<file path="config.mk">
export PLATFORM = asap7
export DESIGN_NAME = i2s_feed_arbiter
export DESIGN_NICKNAME = d
export VERILOG_FILES = /design/src/rtl/i2s_feed_arbiter.sv
export SDC_FILE = /design/constraint.sdc
export NUM_CORES = 1
export LEC_CHECK = 0
export BUFFER_PORTS_ARGS = -buffer_cell BUFx2_ASAP7_75t_R
export CAP_MARGIN = 10
export CORE_MARGIN = 1
export CORE_UTILIZATION = 52
export CORNER = TC
export CTS_CLUSTER_SIZE = 28
export DETAILED_ROUTE_END_ITERATION = 6
export GPL_TIMING_DRIVEN = 0
export PLACE_DENSITY = 0.82
export SYNTH_ARGS = -nofsm -noshare
export SYNTH_HDL_FRONTEND = slang
export SYNTH_SLANG_ARGS = --single-unit
</file>
<file path="constraint.sdc">
# times in ps, capacitances in fF
create_clock -name clk_soc -period 320 [get_ports clk_soc]
set_input_delay 64 -clock clk_soc [delete_from_list [all_inputs] [get_ports clk_soc]]
set_output_delay 64 -clock clk_soc [all_outputs]
set_load 0.5 [all_outputs]
</file>
<file path="src/rtl/i2s_feed_arbiter.sv">
// i2s_feed_arbiter: shares the I2S FIFO write port between two stereo frame sources.
// Build macro I2S_ARB_MIX_EN: mode 3 saturating-mixes both sources; otherwise mode 3 is round-robin.
module i2s_feed_arbiter #(
    parameter int CNT_W = 16
) (
    input  logic             clk_soc,
    input  logic             reset,
    input  logic             enable,
    input  logic [1:0]       mode,
    input  logic [47:0]      s0_frame,
    input  logic             s0_valid,
    output logic             s0_ready,
    input  logic [47:0]      s1_frame,
    input  logic             s1_valid,
    output logic             s1_ready,
    output logic [47:0]      frame_out,
    output logic             write_frame,
    input  logic             full,
    output logic             last_grant,
    output logic [CNT_W-1:0] frame_count
);

    typedef enum logic {EMPTY = 1'b0, FULL = 1'b1} state_t;

    state_t      state;
    state_t      state_nxt;
    logic        pend_valid;
    logic [47:0] pend_frame;
    logic        accept_ok;
    logic        mix_sel;
    logic        acc0;
    logic        acc1;
    logic        accept;
    logic [47:0] load_frame;

`ifdef I2S_ARB_MIX_EN
    function automatic logic signed [23:0] sat_add24(input logic signed [23:0] a,
                                                     input logic signed [23:0] b);
        logic signed [24:0] sum;
        sum = {a[23], a} + {b[23], b};
        // The two top bits disagree only when the sum left the 24-bit range.
        if (sum[24] != sum[23])
            return sum[24] ? 24'sh800000 : 24'sh7FFFFF;
        return sum[23:0];
    endfunction

    logic signed [23:0] mix_l;
    logic signed [23:0] mix_r;

    assign mix_sel = (mode == 2'd3);
    assign mix_l   = sat_add24(s0_frame[47:24], s1_frame[47:24]);
    assign mix_r   = sat_add24(s0_frame[23:0], s1_frame[23:0]);
`else
    assign mix_sel = 1'b0;
`endif

    // State register
    always_ff @(posedge clk_soc) begin
        if (reset)
            state <= EMPTY;
        else
            state <= state_nxt;
    end

    // Next-state logic
    always_comb begin
        state_nxt = state;
        case (state)
            EMPTY:   if (accept) state_nxt = FULL;
            FULL:    if (write_frame && !accept) state_nxt = EMPTY;
            default: state_nxt = EMPTY;
        endcase
    end

    // Outputs: write strobe and source readies
    always_comb begin
        pend_valid  = (state == FULL);
        write_frame = pend_valid & ~full & ~reset;
        accept_ok   = enable & (~pend_valid | ~full) & ~reset;
        s0_ready    = 1'b0;
        s1_ready    = 1'b0;
        if (accept_ok) begin
            case (mode)
                2'd0: s0_ready = 1'b1;
                2'd1: s1_ready = 1'b1;
                default: begin
                    if (mix_sel) begin
                        s0_ready = s0_valid & s1_valid;
                        s1_ready = s0_valid & s1_valid;
                    end else begin
                        // On a tie the source that did not win last time goes next.
                        s0_ready = s0_valid & (~s1_valid | last_grant);
                        s1_ready = s1_valid & (~s0_valid | ~last_grant);
                    end
                end
            endcase
        end
    end

    assign acc0   = s0_ready & s0_valid;
    assign acc1   = s1_ready & s1_valid;
    assign accept = acc0 | acc1;

    always_comb begin
        load_frame = acc1 ? s1_frame : s0_frame;
`ifdef I2S_ARB_MIX_EN
        if (mix_sel)
            load_frame = {mix_l, mix_r};
`endif
    end

    always_ff @(posedge clk_soc) begin
        if (reset) begin
            pend_frame  <= '0;
            last_grant  <= 1'b1;
            frame_count <= '0;
        end else begin
            if (accept)
                pend_frame <= load_frame;
            if (accept && !mix_sel)
                last_grant <= acc1;
            if (write_frame)
                frame_count <= frame_count + {{(CNT_W-1){1'b0}}, 1'b1};
        end
    end

    assign frame_out = pend_frame;

endmodule

</file>
<file path="asap7_excerpts/config.mk">
# Some lines of asap7/config.mk
# A value set with ?= is a default, which the design's own settings replace.
export DONT_USE_CELLS          = *x1p*_ASAP7* *xp*_ASAP7*
export DONT_USE_CELLS          += SDF* ICG*
export MIN_ROUTING_LAYER       ?= M2
export MIN_CLK_ROUTING_LAYER   ?= M4
export MAX_ROUTING_LAYER       ?= M7
</file>
<file path="asap7_excerpts/tech.lef">
# Some lines of asap7/lef/asap7_tech_1x_201209.lef
LAYER M2
  TYPE ROUTING ;
  DIRECTION HORIZONTAL ;
  WIDTH 0.018 ;
  PITCH 0.045 0.036 ;
END M2
LAYER M3
  TYPE ROUTING ;
  DIRECTION VERTICAL ;
  PITCH 0.036 ;
  WIDTH 0.018 ;
END M3
LAYER M4
  TYPE ROUTING ;
  DIRECTION HORIZONTAL ;
  PITCH 0.048 ;
  WIDTH 0.024 ;
END M4
LAYER M5
  TYPE ROUTING ;
  DIRECTION VERTICAL ;
  PITCH 0.048 ;
  WIDTH 0.024 ;
END M5
LAYER M6
  TYPE ROUTING ;
  DIRECTION HORIZONTAL ;
  PITCH 0.064 ;
  WIDTH 0.032 ;
END M6
LAYER M7
  TYPE ROUTING ;
  DIRECTION VERTICAL ;
  PITCH 0.064 ;
  WIDTH 0.032 ;
  TYPE ROUTING ;
  DIRECTION VERTICAL ;
END M7
# Some lines of asap7/lef/asap7sc7p5t_28_R_1x_220121a.lef
SITE asap7sc7p5t
  CLASS CORE ;
  SIZE 0.054 BY 0.270 ;
END asap7sc7p5t
</file>
<file path="asap7_excerpts/setRC.tcl">
# Some lines of asap7/setRC.tcl
# Resistance in kohm and capacitance in fF, per um of wire. Final timing uses extracted values instead.
set_layer_rc -layer M2 -resistance 4.62311E-02 -capacitance 1.84542E-01
set_layer_rc -layer M3 -resistance 3.63251E-02 -capacitance 1.53955E-01
set_layer_rc -layer M4 -resistance 2.03083E-02 -capacitance 1.89434E-01
set_layer_rc -layer M5 -resistance 1.93005E-02 -capacitance 1.71593E-01
set_layer_rc -layer M6 -resistance 1.18619E-02 -capacitance 1.76146E-01
set_layer_rc -layer M7 -resistance 1.25311E-02 -capacitance 1.47030E-01
set_wire_rc -signal -resistance 3.23151E-02 -capacitance 1.73323E-01
set_wire_rc -clock -resistance 5.13971E-02 -capacitance 1.44549E-01
</file>
<file path="asap7_excerpts/cells.lib">
/* Parts of the Liberty data used for synthesis and timing (excerpt, values as in the source). It
   holds, for a selection of cell families, the type with the most total area after synthesis (run
   1). It also covers part of the worst setup path after layout (run 1). Delay tables are given for
   some arcs of that path. Of an arc's conditions, only those that set its delay on the path are
   kept. Further tables are examples, with their first few index points only. Units and nominal
   conditions, the same in each file, are given once. Everything else is left out. */
/* asap7/lib/NLDM/asap7sc7p5t_AO_RVT_TT_nldm_211120.lib.gz */
library (asap7sc7p5t_AO_RVT_TT_nldm_211120) {
  delay_model : table_lookup;
  capacitive_load_unit (1,ff);
  leakage_power_unit : "1pW";
  time_unit : "1ps";
  voltage_unit : "1V";
  nom_temperature : 25;
  nom_voltage : 0.7;
  operating_conditions (PVT_0P7V_25C) {
    process : 1;
    temperature : 25;
    voltage : 0.7;
  }
  lu_table_template (delay_template_7x7_x1) {
    variable_1 : input_net_transition;
    variable_2 : total_output_net_capacitance;
  }
  cell (AOI21x1_ASAP7_75t_R) {
    area : 0.11664;
    leakage_power () {
      value : 126.959;
    }
    pin (Y) {
      direction : output;
      function : "(!A1 * !B) + (!A2 * !B)";
      max_capacitance : 23.04;
      timing () {
        related_pin : "B";
        timing_sense : negative_unate;
        timing_type : combinational;
        when : "(A1 * !A2)";
        cell_fall (delay_template_7x7_x1) {
          index_1 ("5, 10, 20, 40, 80, 160, 320");
          index_2 ("0.36, 0.72, 1.44, 2.88, 5.76, 11.52, 23.04");
          values ( \
            "5.66255, 6.61559, 8.50153, 12.1318, 19.261, 33.4237, 61.4772", \
            "7.20458, 8.33107, 10.2108, 13.9394, 21.1245, 35.29, 63.1798", \
            "9.29622, 10.8268, 13.32, 17.3159, 24.5138, 38.6495, 66.651", \
            "12.1319, 14.1958, 17.6991, 23.159, 31.7754, 45.9512, 73.7929", \
            "15.9794, 18.7919, 23.5678, 31.1132, 42.687, 60.04, 88.3349", \
            "21.3126, 25.0905, 31.4873, 41.7535, 57.5629, 81.4215, 116.768", \
            "28.3117, 33.3363, 41.7719, 55.6859, 77.2908, 110.072, 158.361" \
          );
        }
      }
    }
    pin (A1) {
      direction : input;
      capacitance : 1.11252;
    }
    pin (A2) {
      direction : input;
      capacitance : 0.963289;
    }
    pin (B) {
      direction : input;
      capacitance : 1.13437;
    }
  }
}
/* asap7/lib/NLDM/asap7sc7p5t_OA_RVT_TT_nldm_211120.lib.gz */
library (asap7sc7p5t_OA_RVT_TT_nldm_211120) {
  power_lut_template (power_template_7x7_x1) {
    variable_1 : input_transition_time;
    variable_2 : total_output_net_capacitance;
  }
  cell (OA31x2_ASAP7_75t_R) {
    area : 0.2187;
    leakage_power () {
      value : 191.122;
    }
    pin (Y) {
      direction : output;
      function : "(A1 * B1) + (A2 * B1) + (A3 * B1)";
      max_capacitance : 92.16;
      internal_power () {
        related_pin : "B1";
        when : "(!A1 * !A2 * A3)";
        rise_power (power_template_7x7_x1) {
          index_1 ("5, 10, 20");
          index_2 ("1.44, 2.88");
          values ( \
            "0.171926, 0.178345", \
            "0.169517, 0.176106", \
            "0.165134, 0.170577" \
          );
        }
      }
    }
    pin (A1) {
      direction : input;
      capacitance : 0.881756;
    }
    pin (A2) {
      direction : input;
      capacitance : 0.886317;
    }
    pin (A3) {
      direction : input;
      capacitance : 1.06364;
    }
    pin (B1) {
      direction : input;
      capacitance : 0.5018;
    }
  }
}
/* asap7/lib/NLDM/asap7sc7p5t_SEQ_RVT_TT_nldm_220123.lib */
library (asap7sc7p5t_SEQ_RVT_TT_nldm_220123) {
  lu_table_template (delay_template_7x7) {
    variable_1 : input_net_transition;
    variable_2 : total_output_net_capacitance;
  }
  power_lut_template (passive_power_template_7x1) {
    variable_1 : input_transition_time;
  }
  cell (DFFHQNx1_ASAP7_75t_R) {
    area : 0.2916;
    leakage_power () {
      value : 229.737;
    }
    pin (QN) {
      direction : output;
      function : "IQN";
      max_capacitance : 46.08;
      timing () {
        related_pin : "CLK";
        timing_sense : non_unate;
        timing_type : rising_edge;
        cell_fall (delay_template_7x7) {
          index_1 ("5, 10, 20, 40, 80, 160, 320");
          index_2 ("0.72, 1.44, 2.88, 5.76, 11.52, 23.04, 46.08");
          values ( \
            "45.3965, 50.6291, 58.9449, 71.3712, 92.0028, 130.155, 205.035", \
            "47.1353, 52.3665, 60.6831, 73.1098, 93.7363, 131.906, 206.78", \
            "50.4067, 55.6394, 63.9543, 76.3841, 97.0178, 135.181, 210.049", \
            "56.0443, 61.2689, 69.5821, 82.014, 102.663, 140.816, 215.688", \
            "63.7522, 69.0054, 77.3232, 89.7627, 110.403, 148.556, 223.446", \
            "74.2208, 79.4393, 87.7537, 100.194, 120.85, 159.017, 233.905", \
            "88.24, 93.4425, 101.744, 114.199, 134.848, 173.039, 247.907" \
          );
        }
      }
    }
    pin (CLK) {
      direction : input;
      capacitance : 0.474736;
      internal_power () {
        when : "(!D * !QN)";
        fall_power (passive_power_template_7x1) {
          index_1 ("5, 10");
          values ( \
            "0.573837, 0.570405" \
          );
        }
      }
    }
    pin (D) {
      direction : input;
      capacitance : 0.558822;
    }
    ff (IQN,IQNN) {
      clocked_on : "CLK";
      next_state : "!D";
    }
  }
}
</file>
== Yosys cells after proc, flatten, opt, wreduce, memory -nomap -nowiden ==
Cells that the tools add are included.
Storage, ports and cells
  bits of input ports: 104
  register bits: 66
  word-level logic and storage cells: 35
Cells by class
  equal/unequal tests: 1
  reduce and logical (&&, ||, !) cells: 3
  bitwise operators: 18
  add/subtract/negate cells: 1
  muxes and demuxes: 8
Operator list (count)
  two-way mux 48 bit: 1
  adder 16 x 1 -> 16 bit, second input constant: 1
  bitwise AND 1 bit: 8
  NOT 1 bit: 6
  case mux 1 bit (2 select lines): 3
  two-way mux 1 bit: 4
  OR 1 bit: 4
  equality test 2 x 1 -> 1 bit, second input constant: 1
  zero test 2 bit: 1
  logical AND 1 bit: 1
  zero test 1 bit: 1

== Longest topological paths before layout ==
Gate-level depths: netlist (run 1).
  depth in word-level cells: 11
  mapped depth: 7
  depth with buffers taken out: 4

== Worst setup path after synthesis (run 1) ==
Ideal clock, no wire load.
  kind: input to output
  start: input full
  end: output s0_ready
  arrival: 216.1 ps
  slack: 39.9 ps
  cell stages on the path: 6
  data required time: 256.0 ps
  buffers on the path: 2
  cell sequence: INVx1 -> OA211x2 -> BUFx3 -> BUFx2 -> AND3x1 -> OA21x2
On the way
  word-level cells in the longest chain between the ends: 5
RTL lines
  start, declared: RTL line 18  | input logic full,
  NOT 1 bit: RTL line 79  | accept_ok = enable & (~pend_valid | ~full) & ~reset;
  OR 1 bit: RTL line 79
  bitwise AND 1 bit (2 in a row): RTL line 79
  two-way mux 1 bit: RTL line 82  | if (accept_ok) begin
  end, declared: RTL line 12  | output logic s0_ready,
Every way passes these cells.

== Worst setup path in the final report (run 1) ==
  start: register state (netlist: pend_valid)
  end: output s1_ready
On the way
  word-level cells in the longest chain between the ends: 5
RTL lines
  start, declared: RTL line 25  | state_t state;
  start signal, assigned: RTL line 62  | state <= state_nxt;
  NOT 1 bit
  OR 1 bit: RTL line 79
  bitwise AND 1 bit (2 in a row): RTL line 79
  two-way mux 1 bit: RTL line 82
  end, declared: RTL line 15  | output logic s1_ready,
Every way passes these cells.

== The excerpt's cells in the synthesized netlist (run 1) ==
Instances and area
  OA31x2: count 97, area 21.214 um^2
  DFFHQNx1: count 66, area 19.246 um^2
  AOI21x1: count 51, area 5.949 um^2
  types not in the excerpt (28): count 232, area 18.225 um^2
  all cells: count 446, area 64.633 um^2

== Cell delays on the worst setup path of the routed design (run 1) ==
Loads are pin plus wire capacitance. Wire resistance can move a delay away from a plain table lookup.
Launch
  kind: register to output
  clock arrival at the launching flip-flop: 61.3 ps
Arcs
  DFFHQNx1: pins CLK->QN, transitions rise->fall, wire delay to the input 0.0 ps, input slew 22.7 ps, fanout 3, output load 2.27 fF, cell delay 61.1 ps
  INVx1: pins A->Y, transitions fall->rise, wire delay to the input 0.2 ps, input slew 31.4 ps, fanout 1, output load 1.06 fF, cell delay 16.0 ps
  AO211x2: pins A1->Y, transitions rise->rise, wire delay to the input 0.1 ps, input slew 17.9 ps, fanout 15, output load 16.64 fF, cell delay 63.0 ps
  AOI21x1: pins B->Y, transitions rise->fall, wire delay to the input 0.7 ps, input slew 82.2 ps, fanout 1, output load 0.63 fF, cell delay 18.3 ps
  BUFx2: pins A->Y, transitions fall->fall, wire delay to the input 0.0 ps, input slew 22.2 ps, fanout 1, output load 0.75 fF, cell delay 23.1 ps
At the end point
  arrival: 243.8 ps
  data required time: 256.0 ps
  slack: 12.2 ps

==> results of run 1 <==
==> synth_stat cells <==
cell type,count,area share [%]
OA31x2_ASAP7_75t_R,97,33
INVx1_ASAP7_75t_R,72,4.9
DFFHQNx1_ASAP7_75t_R,66,30
AND3x1_ASAP7_75t_R,56,7.6
AOI21x1_ASAP7_75t_R,51,9.2
BUFx2_ASAP7_75t_R,37,4.2
BUFx3_ASAP7_75t_R,6,0.81
OR3x1_ASAP7_75t_R,6,0.81
AND2x2_ASAP7_75t_R,5,0.68
NAND2x1_ASAP7_75t_R,5,0.68
OAI21x1_ASAP7_75t_R,5,0.90
OA211x2_ASAP7_75t_R,4,0.72
OA21x2_ASAP7_75t_R,4,0.63
OR2x2_ASAP7_75t_R,4,0.54
OR4x1_ASAP7_75t_R,4,0.63
AO21x1_ASAP7_75t_R,3,0.41
BUFx6f_ASAP7_75t_R,3,0.68
NOR2x1_ASAP7_75t_R,2,0.27
NOR3x1_ASAP7_75t_R,2,0.50
OR5x1_ASAP7_75t_R,2,0.36
XNOR2x2_ASAP7_75t_R,2,0.50
AND3x2_ASAP7_75t_R,1,0.16
AO211x2_ASAP7_75t_R,1,0.36
AO221x1_ASAP7_75t_R,1,0.23
AO31x2_ASAP7_75t_R,1,0.36
BUFx4f_ASAP7_75t_R,1,0.18
INVx2_ASAP7_75t_R,1,0.090
NOR2x2_ASAP7_75t_R,1,0.23
OA221x2_ASAP7_75t_R,1,0.36
OAI22x1_ASAP7_75t_R,1,0.23
XNOR2x1_ASAP7_75t_R,1,0.27
==> timing repair <==
item                       CTS  global route
pin swaps                    0             1
setup endpoints to repair    2             2
gates resized for setup      2             1
setup buffers                1             4
==> flip-flops by register name, summed over array words and instances, names as in the netlist <==
| register | flops |
|---|---|
| last_grant | 1 |
| frame_out | 48 |
| frame_count | 16 |
| pend_valid | 1 |
==> kinds of logic after synthesis <==
kind of cell,count (synthesis)
buf+inv,120
simple gates,88
compound gates,169
xor+xnor,3
flops,66
==> worst paths after layout <==
kind	startpoint	end	slack, ps	cells past startpoint
setup / recovery	pend_valid$_SDFF_PP0_	s1_ready	12	4
hold / removal	reset	frame_count[13]$_SDFFE_PP0P_	24	2
setup reg to reg	pend_valid$_SDFF_PP0_	frame_count[10]$_SDFFE_PP0P_	28	8
hold reg to reg	frame_count[11]$_SDFFE_PP0P_	frame_count[11]$_SDFFE_PP0P_	64	1
==> cell usage in the layout, fill, tap and decap left out, types with 2 or more instances in the layout <==
master and instances:
AO21x1_ASAP7_75t_R 3, NAND2x1_ASAP7_75t_R 5, XNOR2x2_ASAP7_75t_R 2, AND3x1_ASAP7_75t_R 56, OR4x1_ASAP7_75t_R 4, BUFx4_ASAP7_75t_R 9, BUFx24_ASAP7_75t_R 3, BUFx3_ASAP7_75t_R 10
OR5x1_ASAP7_75t_R 2, OR2x2_ASAP7_75t_R 4, NOR2x1_ASAP7_75t_R 2, BUFx10_ASAP7_75t_R 3, OR3x1_ASAP7_75t_R 6, NOR3x1_ASAP7_75t_R 2, OA21x2_ASAP7_75t_R 4, AOI21x1_ASAP7_75t_R 51
OA31x2_ASAP7_75t_R 97, BUFx2_ASAP7_75t_R 206, BUFx6f_ASAP7_75t_R 3, DFFHQNx1_ASAP7_75t_R 66, OA211x2_ASAP7_75t_R 4, AND2x2_ASAP7_75t_R 5, OAI21x1_ASAP7_75t_R 5, INVx1_ASAP7_75t_R 72
==> routing by layer <==
metal | global-route usage (%) | up-vias | wire [um] | part of all wire, %
M6 | 0 | 0 | 0 | 0
M3 | 21.1 | 331 | 748 | 49
M2 | 21.9 | 2645 | 537 | 35
M7 | 0 | - | 0 | 0
M1 | - | 1946 | - | -
M5 | 4.99 | 0 | 102 | 6.6
M4 | 2.98 | 117 | 147 | 9.6
==> power breakdown <==
part           leakage, uW  internal, uW  switching [uW]
logic               0.0515          71.3            68.2
clock network      0.00427           184            96.5
registers           0.0146           260            8.94
==> area by class of cell <==
| cell class | count | area (sq um) |
|---|---|---|
| tap | 80 | 2.33 |
| sequential | 66 | 19.2 |
| buffer | 45 | 3.81 |
| clock inverter | 1 | 0.102 |
| inverter | 73 | 3.21 |
| timing repair buffer | 176 | 12.9 |
| multi-input combinational | 260 | 38.4 |
| clock buffer | 15 | 2.84 |
| fill | 584 | 36.7 |
==> through the flow <==
stage                     hold slack, ps  cells  setup TNS, ps
after floorplan                     57.4    446              0
after global placement              61.7    697          -19.6
after detailed placement            62.5    697          -21.8
after CTS                           22.5    712              0
after global routing                20.5    716        -0.0717
final                               24.3    716              0
==> metrics.csv, run 1 <==
stage,metric,value,unit
critical_path,cp.buffers_inverters,2,
drt,vias_per_cell,7.04,
sta,achievable-frequency,3250,MHz
clocking,clockBufferDepth,2,
drt,drt_pre_antenna_iters,3,
sta,max-slew-margin-rel,74.3,%
yosys,postSynthAreaPerCell,0.145,sq um
sta,timing.final.crit_share,96.2,%
drt,drt_drc_violations_left,0,
grt,global_route_wire_length_before_repair,2370,um
critical_path,worstPathCellList,INVx1 -> AO211x2 -> AOI21x1 -> BUFx2,
placed_design,placedInstanceArea,79.4,sq um
critical_path,crit_path_end_kind,output pin,
final_layout,drive_above_1_share,56.4,%
yosys,ys_ff_latch,66,
clocking,worst_skew_pair_later_pin_latency,62,ps
floorplan,initial_core_util,54.1,%
yosys,synth-warning-count,1,
clocking,cts_htree_levels,3,
final_layout,utilization,69.3,%
clocking,clock_sink_count,66,
sta,finalHoldViolCount,0,
power,p_leak,0.0704,uW
sta,worstMarginPinSlew,82.3,ps
drt,first_iter_violations,40,
critical_path,critPathSlowestCell,AO211x2_ASAP7_75t_R,
placed_design,numPortBuffers,171,
grt,globalRouteOverflowTotal,0,
yosys,synthSimpleGateAreaFrac,12.4,%
yosys,synthAdderAreaFrac,0,%
outcome,run_status,"complete, no violations",
floorplan,rows,40,
final_layout,layout.nets,735,
power,power_density,8320,nW/um^2
grt,grt_use_total,10.5,%
critical_path,worstPathArrival,244,ps
yosys,mappedNetlistNets,550,
critical_path,worst_path_largest_cell_delay,63,ps
sta,worst_slack,12.2,ps
clocking,cts_hold_repair.buffers,0,
floorplan,boundaryPins,172,
floorplan,floorplan.die_area,173,sq um
critical_path,crit_path_max_fanout,15,
sta,clock_skew,3.24,ps
clocking,tritoncts_buffers,9,
yosys,post_synth_inst_count,446,
yosys,combinational_family_with_the_most_area_after_synthesis,compound AO/OA/AOI/OAI gates,
flow_run,cap_violations,0,
drt,finalWirelength,1540,um
sta,maxSlewViolCount,0,
yosys,synth_compound_gate_area_share,46.2,%
yosys,synth_xor_xnor_area_share,0.767,%
floorplan,die_h,13.1,um
hold_path,hold_class,in -> reg,
critical_path,critical_path_class,reg -> out,
drt,routed-via-count,5039,
grt,pin_count_of_the_biggest_net_entering_global_routing,19,
critical_path,critPathRequiredTime,256,ps
placed_design,post_placement_worst_setup_slack,-21.8,ps
placed_design,dp_hpwl,1200,um
final_layout,antennaDiodeCount,0,
clocking,clock_pin_slew_on_the_worst_setup_and_hold_paths,23,ps
final_layout,layout-area-overhead-vs-synth,28.2,%
power,totalPowerFinal,689,uW
yosys,mappedNetlistArea,64.6,sq um
yosys,netlist-cell-type-count,31,
floorplan,core,120,sq um
clocking,clockRootBuffer,BUFx4_ASAP7_75t_R,
critical_path,path_delay_family,compound AO/OA/AOI/OAI gates,
sta,report.final.setup_viol,0,
critical_path,worst_setup_path_start_kind,flip-flop,
final_layout,final_cell_area,82.8,sq um
drt,avgRoutedWirePerCell,2.14,um
sta,final_worst_path_period_need,308,ps
drt,detail-route-antenna-nets,0,
placed_design,routabilityCongestion,0.539,
yosys,yosysSeqAreaShare,29.8,%
grt,grt_pass1_vias,4998,
floorplan,die_w,13.1,um
clocking,cts_tree,built,
power,peakVddDrop,5.42,mV
Note: power is estimated with default switching activity, not from simulation.
==> run 2: changes to the inputs <==
==> constraint.sdc (replaced) <==
# times in ps, capacitances in fF
create_clock -name clk_soc -period 320 [get_ports clk_soc]
set_input_delay 48 -clock clk_soc [delete_from_list [all_inputs] [get_ports clk_soc]]
set_output_delay 48 -clock clk_soc [all_outputs]
set_load 0.5 [all_outputs]
==> run 2 against run 1 <==
  * Sequential power about the same
  * Wire length down 0.59%
  * Critical path depth is 1 higher
  * Global-route usage barely moved
  * Largest cell class unchanged
==> metrics.csv, run 2 (same netlist as run 1, synthesis figures left out) <==
stage,metric,value,unit,change
drt,first_iter_violations,43,,was 40
floorplan,boundaryPins,172,,unchanged
drt,routed-via-count,5010,,was 5039
power,p_leak,0.0696,uW,was 0.0704 uW
clocking,cts_hold_repair.buffers,0,,unchanged
final_layout,final_cell_mix,"206 x BUFx2_ASAP7_75t_R, 97 x OA31x2_ASAP7_75t_R, 72 x INVx1_ASAP7_75t_R",,unchanged
hold_path,min_delay_path_depth,2,,unchanged
sta,worstMarginPinSlew,83.6,ps,was 82.3 ps
sta,report.final.setup_viol,0,,unchanged
drt,drt_pre_antenna_iters,3,,unchanged
sta,maxSlewViolCount,0,,unchanged
clocking,clock_sink_count,66,,unchanged
final_layout,largest_register_ff_count,48,,unchanged
hold_path,hold_class,in -> reg,,unchanged
placed_design,dp_hpwl,1200,um,unchanged
hold_path,hp-start,reset,,unchanged
final_layout,drive_above_1_share,56.2,%,was 56.4%
grt,grt_use_total,10.4,%,was 10.5%
grt,grt_pass1_vias,5001,,was 4998
grt,global_route_wire_length_before_repair,2370,um,about the same
sta,timing.final.crit_share,94.6,%,was 96.2%
final_layout,layout-area-overhead-vs-synth,27.5,%,was 28.2%
sta,finalHoldWorstSlack,7.89,ps,was 24.3 ps
flow_run,cap_violations,0,,unchanged
sta,max-slew-margin-rel,73.9,%,was 74.3%
grt,globalRouteOverflowTotal,0,,unchanged
critical_path,setup.reg_to_reg.worst_slack,44,ps,was 28 ps
power,peakVddDrop,5.40,mV,was 5.42 mV
floorplan,floorplan.die_area,173,sq um,unchanged
drt,detail-route-antenna-nets,0,,unchanged
clocking,clockRootBuffer,BUFx4_ASAP7_75t_R,,unchanged
floorplan,die_h,13.1,um,unchanged
clocking,cts_htree_levels,3,,unchanged
critical_path,critical_path_class,reg -> out,,unchanged
floorplan,die_w,13.1,um,unchanged
drt,finalWirelength,1530,um,was 1540 um
critical_path,worst_r2r_path_depth,7,,was 8
sta,rsz0062_at_grt,false,,
sta,final_worst_path_period_need,303,ps,was 308 ps
critical_path,critPathRequiredTime,272,ps,was 256 ps
clocking,clock_pin_slew_on_the_worst_setup_and_hold_paths,23,ps,about the same
sta,achievable-frequency,3300,MHz,was 3250 MHz
sta,finalHoldViolCount,0,,unchanged
clocking,tritoncts_buffers,9,,unchanged
power,power_density,8340,nW/um^2,was 8320 nW/um^2
critical_path,worst_setup_path_start_kind,flip-flop,,unchanged
floorplan,rows,40,,unchanged
final_layout,layout.nets,731,,was 735
clocking,clockBufferDepth,2,,unchanged
critical_path,crit_path_max_fanout,18,,was 15
drt,avgRoutedWirePerCell,2.14,um,about the same
placed_design,numPortBuffers,171,,unchanged
drt,vias_per_cell,7.04,,about the same
final_layout,antennaDiodeCount,0,,unchanged
critical_path,rr_startpoint,pend_valid$_SDFF_PP0_,,unchanged
grt,pin_count_of_the_biggest_net_entering_global_routing,19,,unchanged
placed_design,routabilityCongestion,0.539,,unchanged
clocking,cts_tree,built,,unchanged
floorplan,initial_core_util,54.1,%,unchanged
critical_path,r2r-end,frame_count[10]$_SDFFE_PP0P_,,unchanged
drt,drt_drc_violations_left,0,,unchanged
hold_path,min_delay_worst_endpoint,frame_count[13]$_SDFFE_PP0P_,,unchanged
critical_path,crit_path_end_kind,output pin,,unchanged
critical_path,worstPathArrival,255,ps,was 244 ps
outcome,run_status,"complete, no violations",,unchanged
final_layout,layout_commonest_cell,BUFx2_ASAP7_75t_R,,unchanged
sta,clock_skew,3.46,ps,was 3.24 ps
clocking,worst_skew_pair_later_pin_latency,62,ps,about the same
floorplan,core,120,sq um,unchanged
sta,setup-tns-final,0,ps,unchanged
-- run 2: routing by layer --
layer / track usage, % / vias to the layer above / part of all wire, % / wire [um]
M6: 0 / 0 / 0 / 0
M1: - / 1938 / - / -
M4: 2.98 / 117 / 9.3 / 142
M2: 21.9 / 2627 / 35 / 541
M3: 21.1 / 328 / 48 / 739
M5: 4.99 / 0 / 6.7 / 103
M7: 0 / - / 0 / 0
-- run 2: report_power, final --
part	total, uW	internal, uW	switching, uW
clock	281	184	96.5
sequential	269	260	8.91
combinational	138	69.8	67.8
-- run 2: what timing repair did --
item	in CTS	in global routing
setup endpoints to repair	2	2
setup buffers	1	0
gates resized for setup	0	2
-- run 2: worst max-delay path by stage --
| stage | end | cells after the start | start |
|---|---|---|---|
| global route | s0_ready | 5 | pend_valid$_SDFF_PP0_ |
| global placement | s0_ready | 8 | reset |
| floorplan | s0_ready | 5 | pend_valid$_SDFF_PP0_ |
| detailed placement | s0_ready | 8 | reset |
| finish | s0_ready | 5 | pend_valid$_SDFF_PP0_ |
| CTS | s0_ready | 5 | pend_valid$_SDFF_PP0_ |
-- run 2: critical path: stages (launching register included) --
cell and delay, ps:
DFFHQNx1_ASAP7_75t_R 62, OA211x2_ASAP7_75t_R 34, BUFx6f_ASAP7_75t_R 28, AND3x1_ASAP7_75t_R 29, OA21x2_ASAP7_75t_R 21, BUFx2_ASAP7_75t_R 17
-- run 2: final cells by class --
class	count	area [sq um]
buffer	45	3.69
clock buffer	15	2.84
clock inverter	1	0.102
fill	583	37.2
inverter	73	3.21
multi-input combinational	260	38.4
sequential	66	19.2
tap	80	2.33
timing repair buffer	172	12.6
-- run 2: stage by stage --
step	utilization [%]	power [uW]	setup slack (ps)	area, sq um	instances
6_report	68.9	687	17.3	82.4	712
5_1_grt	68.9	703	7.44	82.4	712
4_1_cts	68.9	688	3.21	82.4	713
3_5_place_dp	66.4	416	10.2	79.4	697
3_3_place_gp	66.4	415	12.4	79.4	697
2_1_floorplan	-	367	62.0	64.6	446
==> run 3: changes to the inputs <==
--- a/config.mk
+++ b/config.mk
@@ -8,12 +8,13 @@
 export BUFFER_PORTS_ARGS = -buffer_cell BUFx2_ASAP7_75t_R
 export CAP_MARGIN = 10
 export CORE_MARGIN = 1
-export CORE_UTILIZATION = 52
+export CORE_UTILIZATION = 50
 export CORNER = TC
+export CTS_CLUSTER_DIAMETER = 15
 export CTS_CLUSTER_SIZE = 28
 export DETAILED_ROUTE_END_ITERATION = 6
 export GPL_TIMING_DRIVEN = 0
-export PLACE_DENSITY = 0.82
+export PLACE_DENSITY = 0.8
 export SYNTH_ARGS = -nofsm -noshare
 export SYNTH_HDL_FRONTEND = slang
 export SYNTH_SLANG_ARGS = --single-unit
==> run 3 against run 2 <==
  * Largest cell class unchanged
  * Register-to-register slack about the same
  * Critical path depth unchanged
  * Largest power group is now registers
  * First-iteration DRC count up 47%
  * Power shrank 13%
==> metrics.csv, run 3 (same netlist as run 1, synthesis figures left out) <==
stage,metric,value,unit,change
clocking,clockBufferDepth,2,,unchanged
critical_path,rr_startpoint,pend_valid$_SDFF_PP0_,,unchanged
final_layout,final_cell_area,81.4,sq um,was 82.4 sq um
hold_path,min_delay_path_depth,2,,unchanged
drt,wl_m2,558,um,was 541 um
clocking,tritoncts_buffers,9,,unchanged
drt,avgRoutedWirePerCell,2.22,um,was 2.14 um
critical_path,setup.reg_to_reg.worst_slack,43,ps,was 44 ps
drt,route.m4.wl,170,um,was 142 um
placed_design,numPortBuffers,171,,unchanged
clocking,cts_hold_repair.buffers,0,,unchanged
placed_design,placedCellCount,699,,was 697
grt,grt_use_total,10.8,%,was 10.4%
drt,topRoutingLayerUsed,M5,,unchanged
clocking,clockRootBuffer,BUFx4_ASAP7_75t_R,,unchanged
sta,finalHoldViolCount,0,,unchanged
drt,drt_drc_violations_left,0,,unchanged
critical_path,critical_path_class,reg -> out,,unchanged
floorplan,die_w,13.4,um,was 13.1 um
hold_path,hp-start,reset,,unchanged
power,peakVddDrop,2.80,mV,was 5.40 mV
floorplan,core,126,sq um,was 120 sq um
placed_design,placedInstanceArea,79.5,sq um,was 79.4 sq um
sta,achievable-frequency,3300,MHz,about the same
critical_path,crit_path_max_fanout,18,,unchanged
floorplan,floorplan.die_area,179,sq um,was 173 sq um
final_layout,layout.area.seq,19.2,sq um,unchanged
power,p_leak,0.0677,uW,was 0.0696 uW
sta,worstMarginPinSlew,82.0,ps,was 83.6 ps
sta,final_worst_path_period_need,303,ps,about the same
clocking,cts_htree_levels,3,,unchanged
drt,routed-via-count,5068,,was 5010
final_layout,drive_above_1_share,56.1,%,was 56.2%
critical_path,crit_path_end_kind,output pin,,unchanged
final_layout,final_cell_mix,"207 x BUFx2_ASAP7_75t_R, 97 x OA31x2_ASAP7_75t_R, 72 x INVx1_ASAP7_75t_R",,"was 206 x BUFx2_ASAP7_75t_R, 97 x OA31x2_ASAP7_75t_R, 72 x INVx1_ASAP7_75t_R"
drt,drt_pre_antenna_iters,4,,was 3
critical_path,worst_setup_path_start_kind,flip-flop,,unchanged
grt,pin_count_of_the_biggest_net_entering_global_routing,19,,unchanged
clocking,worst_skew_pair_later_pin_latency,62,ps,about the same
final_layout,layout-area-overhead-vs-synth,25.9,%,was 27.5%
critical_path,critPathSlowestCell,DFFHQNx1_ASAP7_75t_R,,unchanged
critical_path,worstPathCellList,OA211x2 -> BUFx6f -> AND3x1 -> OA21x2 -> BUFx2,,unchanged
final_layout,layout_commonest_cell,BUFx2_ASAP7_75t_R,,unchanged
outcome,run_status,"complete, no violations",,unchanged
drt,detail-route-antenna-nets,0,,unchanged
sta,rsz0062_at_grt,false,,unchanged
sta,setup-tns-final,0,ps,unchanged
critical_path,path_delay_family,flip-flops,,unchanged
floorplan,rows,41,,was 40
floorplan,die_h,13.4,um,was 13.1 um
grt,grt_pass1_vias,5068,,was 5001
critical_path,r2r-end,frame_count[10]$_SDFFE_PP0P_,,unchanged
clocking,cts_tree,built,,unchanged
drt,vias_per_cell,7.11,,was 7.04
final_layout,layout.nets,731,,unchanged
clocking,clock_sink_count,66,,unchanged
drt,route.m3.wl,754,um,was 739 um
hold_path,hold_class,in -> reg,,unchanged
sta,clock_skew,2.94,ps,was 3.46 ps
floorplan,boundaryPins,172,,unchanged
sta,report.final.setup_viol,0,,unchanged
power,totalPowerFinal,601,uW,was 687 uW
final_layout,antennaDiodeCount,0,,unchanged
sta,max-slew-margin-rel,74.4,%,was 73.9%
sta,maxSlewViolCount,0,,unchanged
critical_path,worst_r2r_path_depth,7,,unchanged
critical_path,worst_path_largest_cell_delay,61,ps,was 62 ps
critical_path,worstPathArrival,255,ps,about the same
final_layout,utilization,64.8,%,was 68.9%
final_layout,multiInputGateArea,38.4,sq um,unchanged
final_layout,largest_register_ff_count,48,,unchanged
grt,globalRouteOverflowTotal,0,,unchanged
critical_path,cp.buffers_inverters,2,,unchanged
clocking,clock_pin_slew_on_the_worst_setup_and_hold_paths,20,ps,was 23 ps
drt,finalWirelength,1580,um,was 1530 um
placed_design,routabilityCongestion,0.565,,was 0.539
grt,global_route_wire_length_before_repair,2450,um,was 2370 um
floorplan,initial_core_util,51.5,%,was 54.1%
drt,first_iter_violations,63,,was 43
flow_run,cap_violations,0,,unchanged
hold_path,min_delay_worst_endpoint,frame_count[13]$_SDFFE_PP0P_,,unchanged
power,power_density,7380,nW/um^2,was 8340 nW/um^2
final_layout,post_layout_nonfiller_instances,713,,was 712
final_layout,final.fill_count,599,,was 583
sta,timing.final.crit_share,94.8,%,was 94.6%
placed_design,dp_hpwl,1240,um,was 1200 um
critical_path,critPathRequiredTime,272,ps,about the same
## run 3: cell count changes in the layout (fill, tap and decap cells not counted)
cell,change
BUFx10_ASAP7_75t_R,-3
BUFx4f_ASAP7_75t_R,+4
BUFx24_ASAP7_75t_R,-2
INVx5_ASAP7_75t_R,-1
BUFx2_ASAP7_75t_R,+1
## run 3: layer usage
metal	GRT usage, %	vias up
M2	22.6	2654
M3	21.6	366
M4	4.01	112
M7	0	-
M5	5.01	0
M6	0	0
M1	-	1936
## run 3: repair_timing
item                       in CTS  in global routing
setup endpoints to repair       2                  2
gates resized for setup         0                  2
setup buffers                   1                  0
## run 3: final cells by class
type / instances / share of cell area (%)
multi-input cells: 260 / 47.2
plain buffers: 45 / 4.53
clock buffers: 15 / 2.33
repair buffers: 172 / 15.4
inverters: 73 / 3.94
flip-flops and latches: 66 / 23.6
well taps: 82 / 2.94
## run 3: stage by stage
stage | worst slack, ps | hold slack [ps]
floorplan | 62.0 | 44.9
global placement | 11.4 | 61.0
detailed placement | 7.87 | 62.6
CTS | 0.836 | 6.10
global route | 7.34 | 3.99
finish | 16.7 | 7.76
## run 3: worst max-delay path by stage
stage                           to  cells after the start             startpoint  slack [ps]
after floorplan           s0_ready                      5  pend_valid$_SDFF_PP0_          62
after global placement    s0_ready                      8                  reset          11
after detailed placement  s0_ready                      8                  reset           8
after CTS                 s0_ready                      5  pend_valid$_SDFF_PP0_         0.8
after global routing      s0_ready                      5  pend_valid$_SDFF_PP0_           7
final                     s0_ready                      5  pend_valid$_SDFF_PP0_          17
## run 3: power by group
| group | leakage, uW | switching, uW | total (uW) | internal [uW] |
|---|---|---|---|---|
| clock | 0.00240 | 86.2 | 193 | 107 |
| combinational | 0.0507 | 68.5 | 138 | 69.8 |
| sequential | 0.0146 | 8.99 | 269 | 260 |
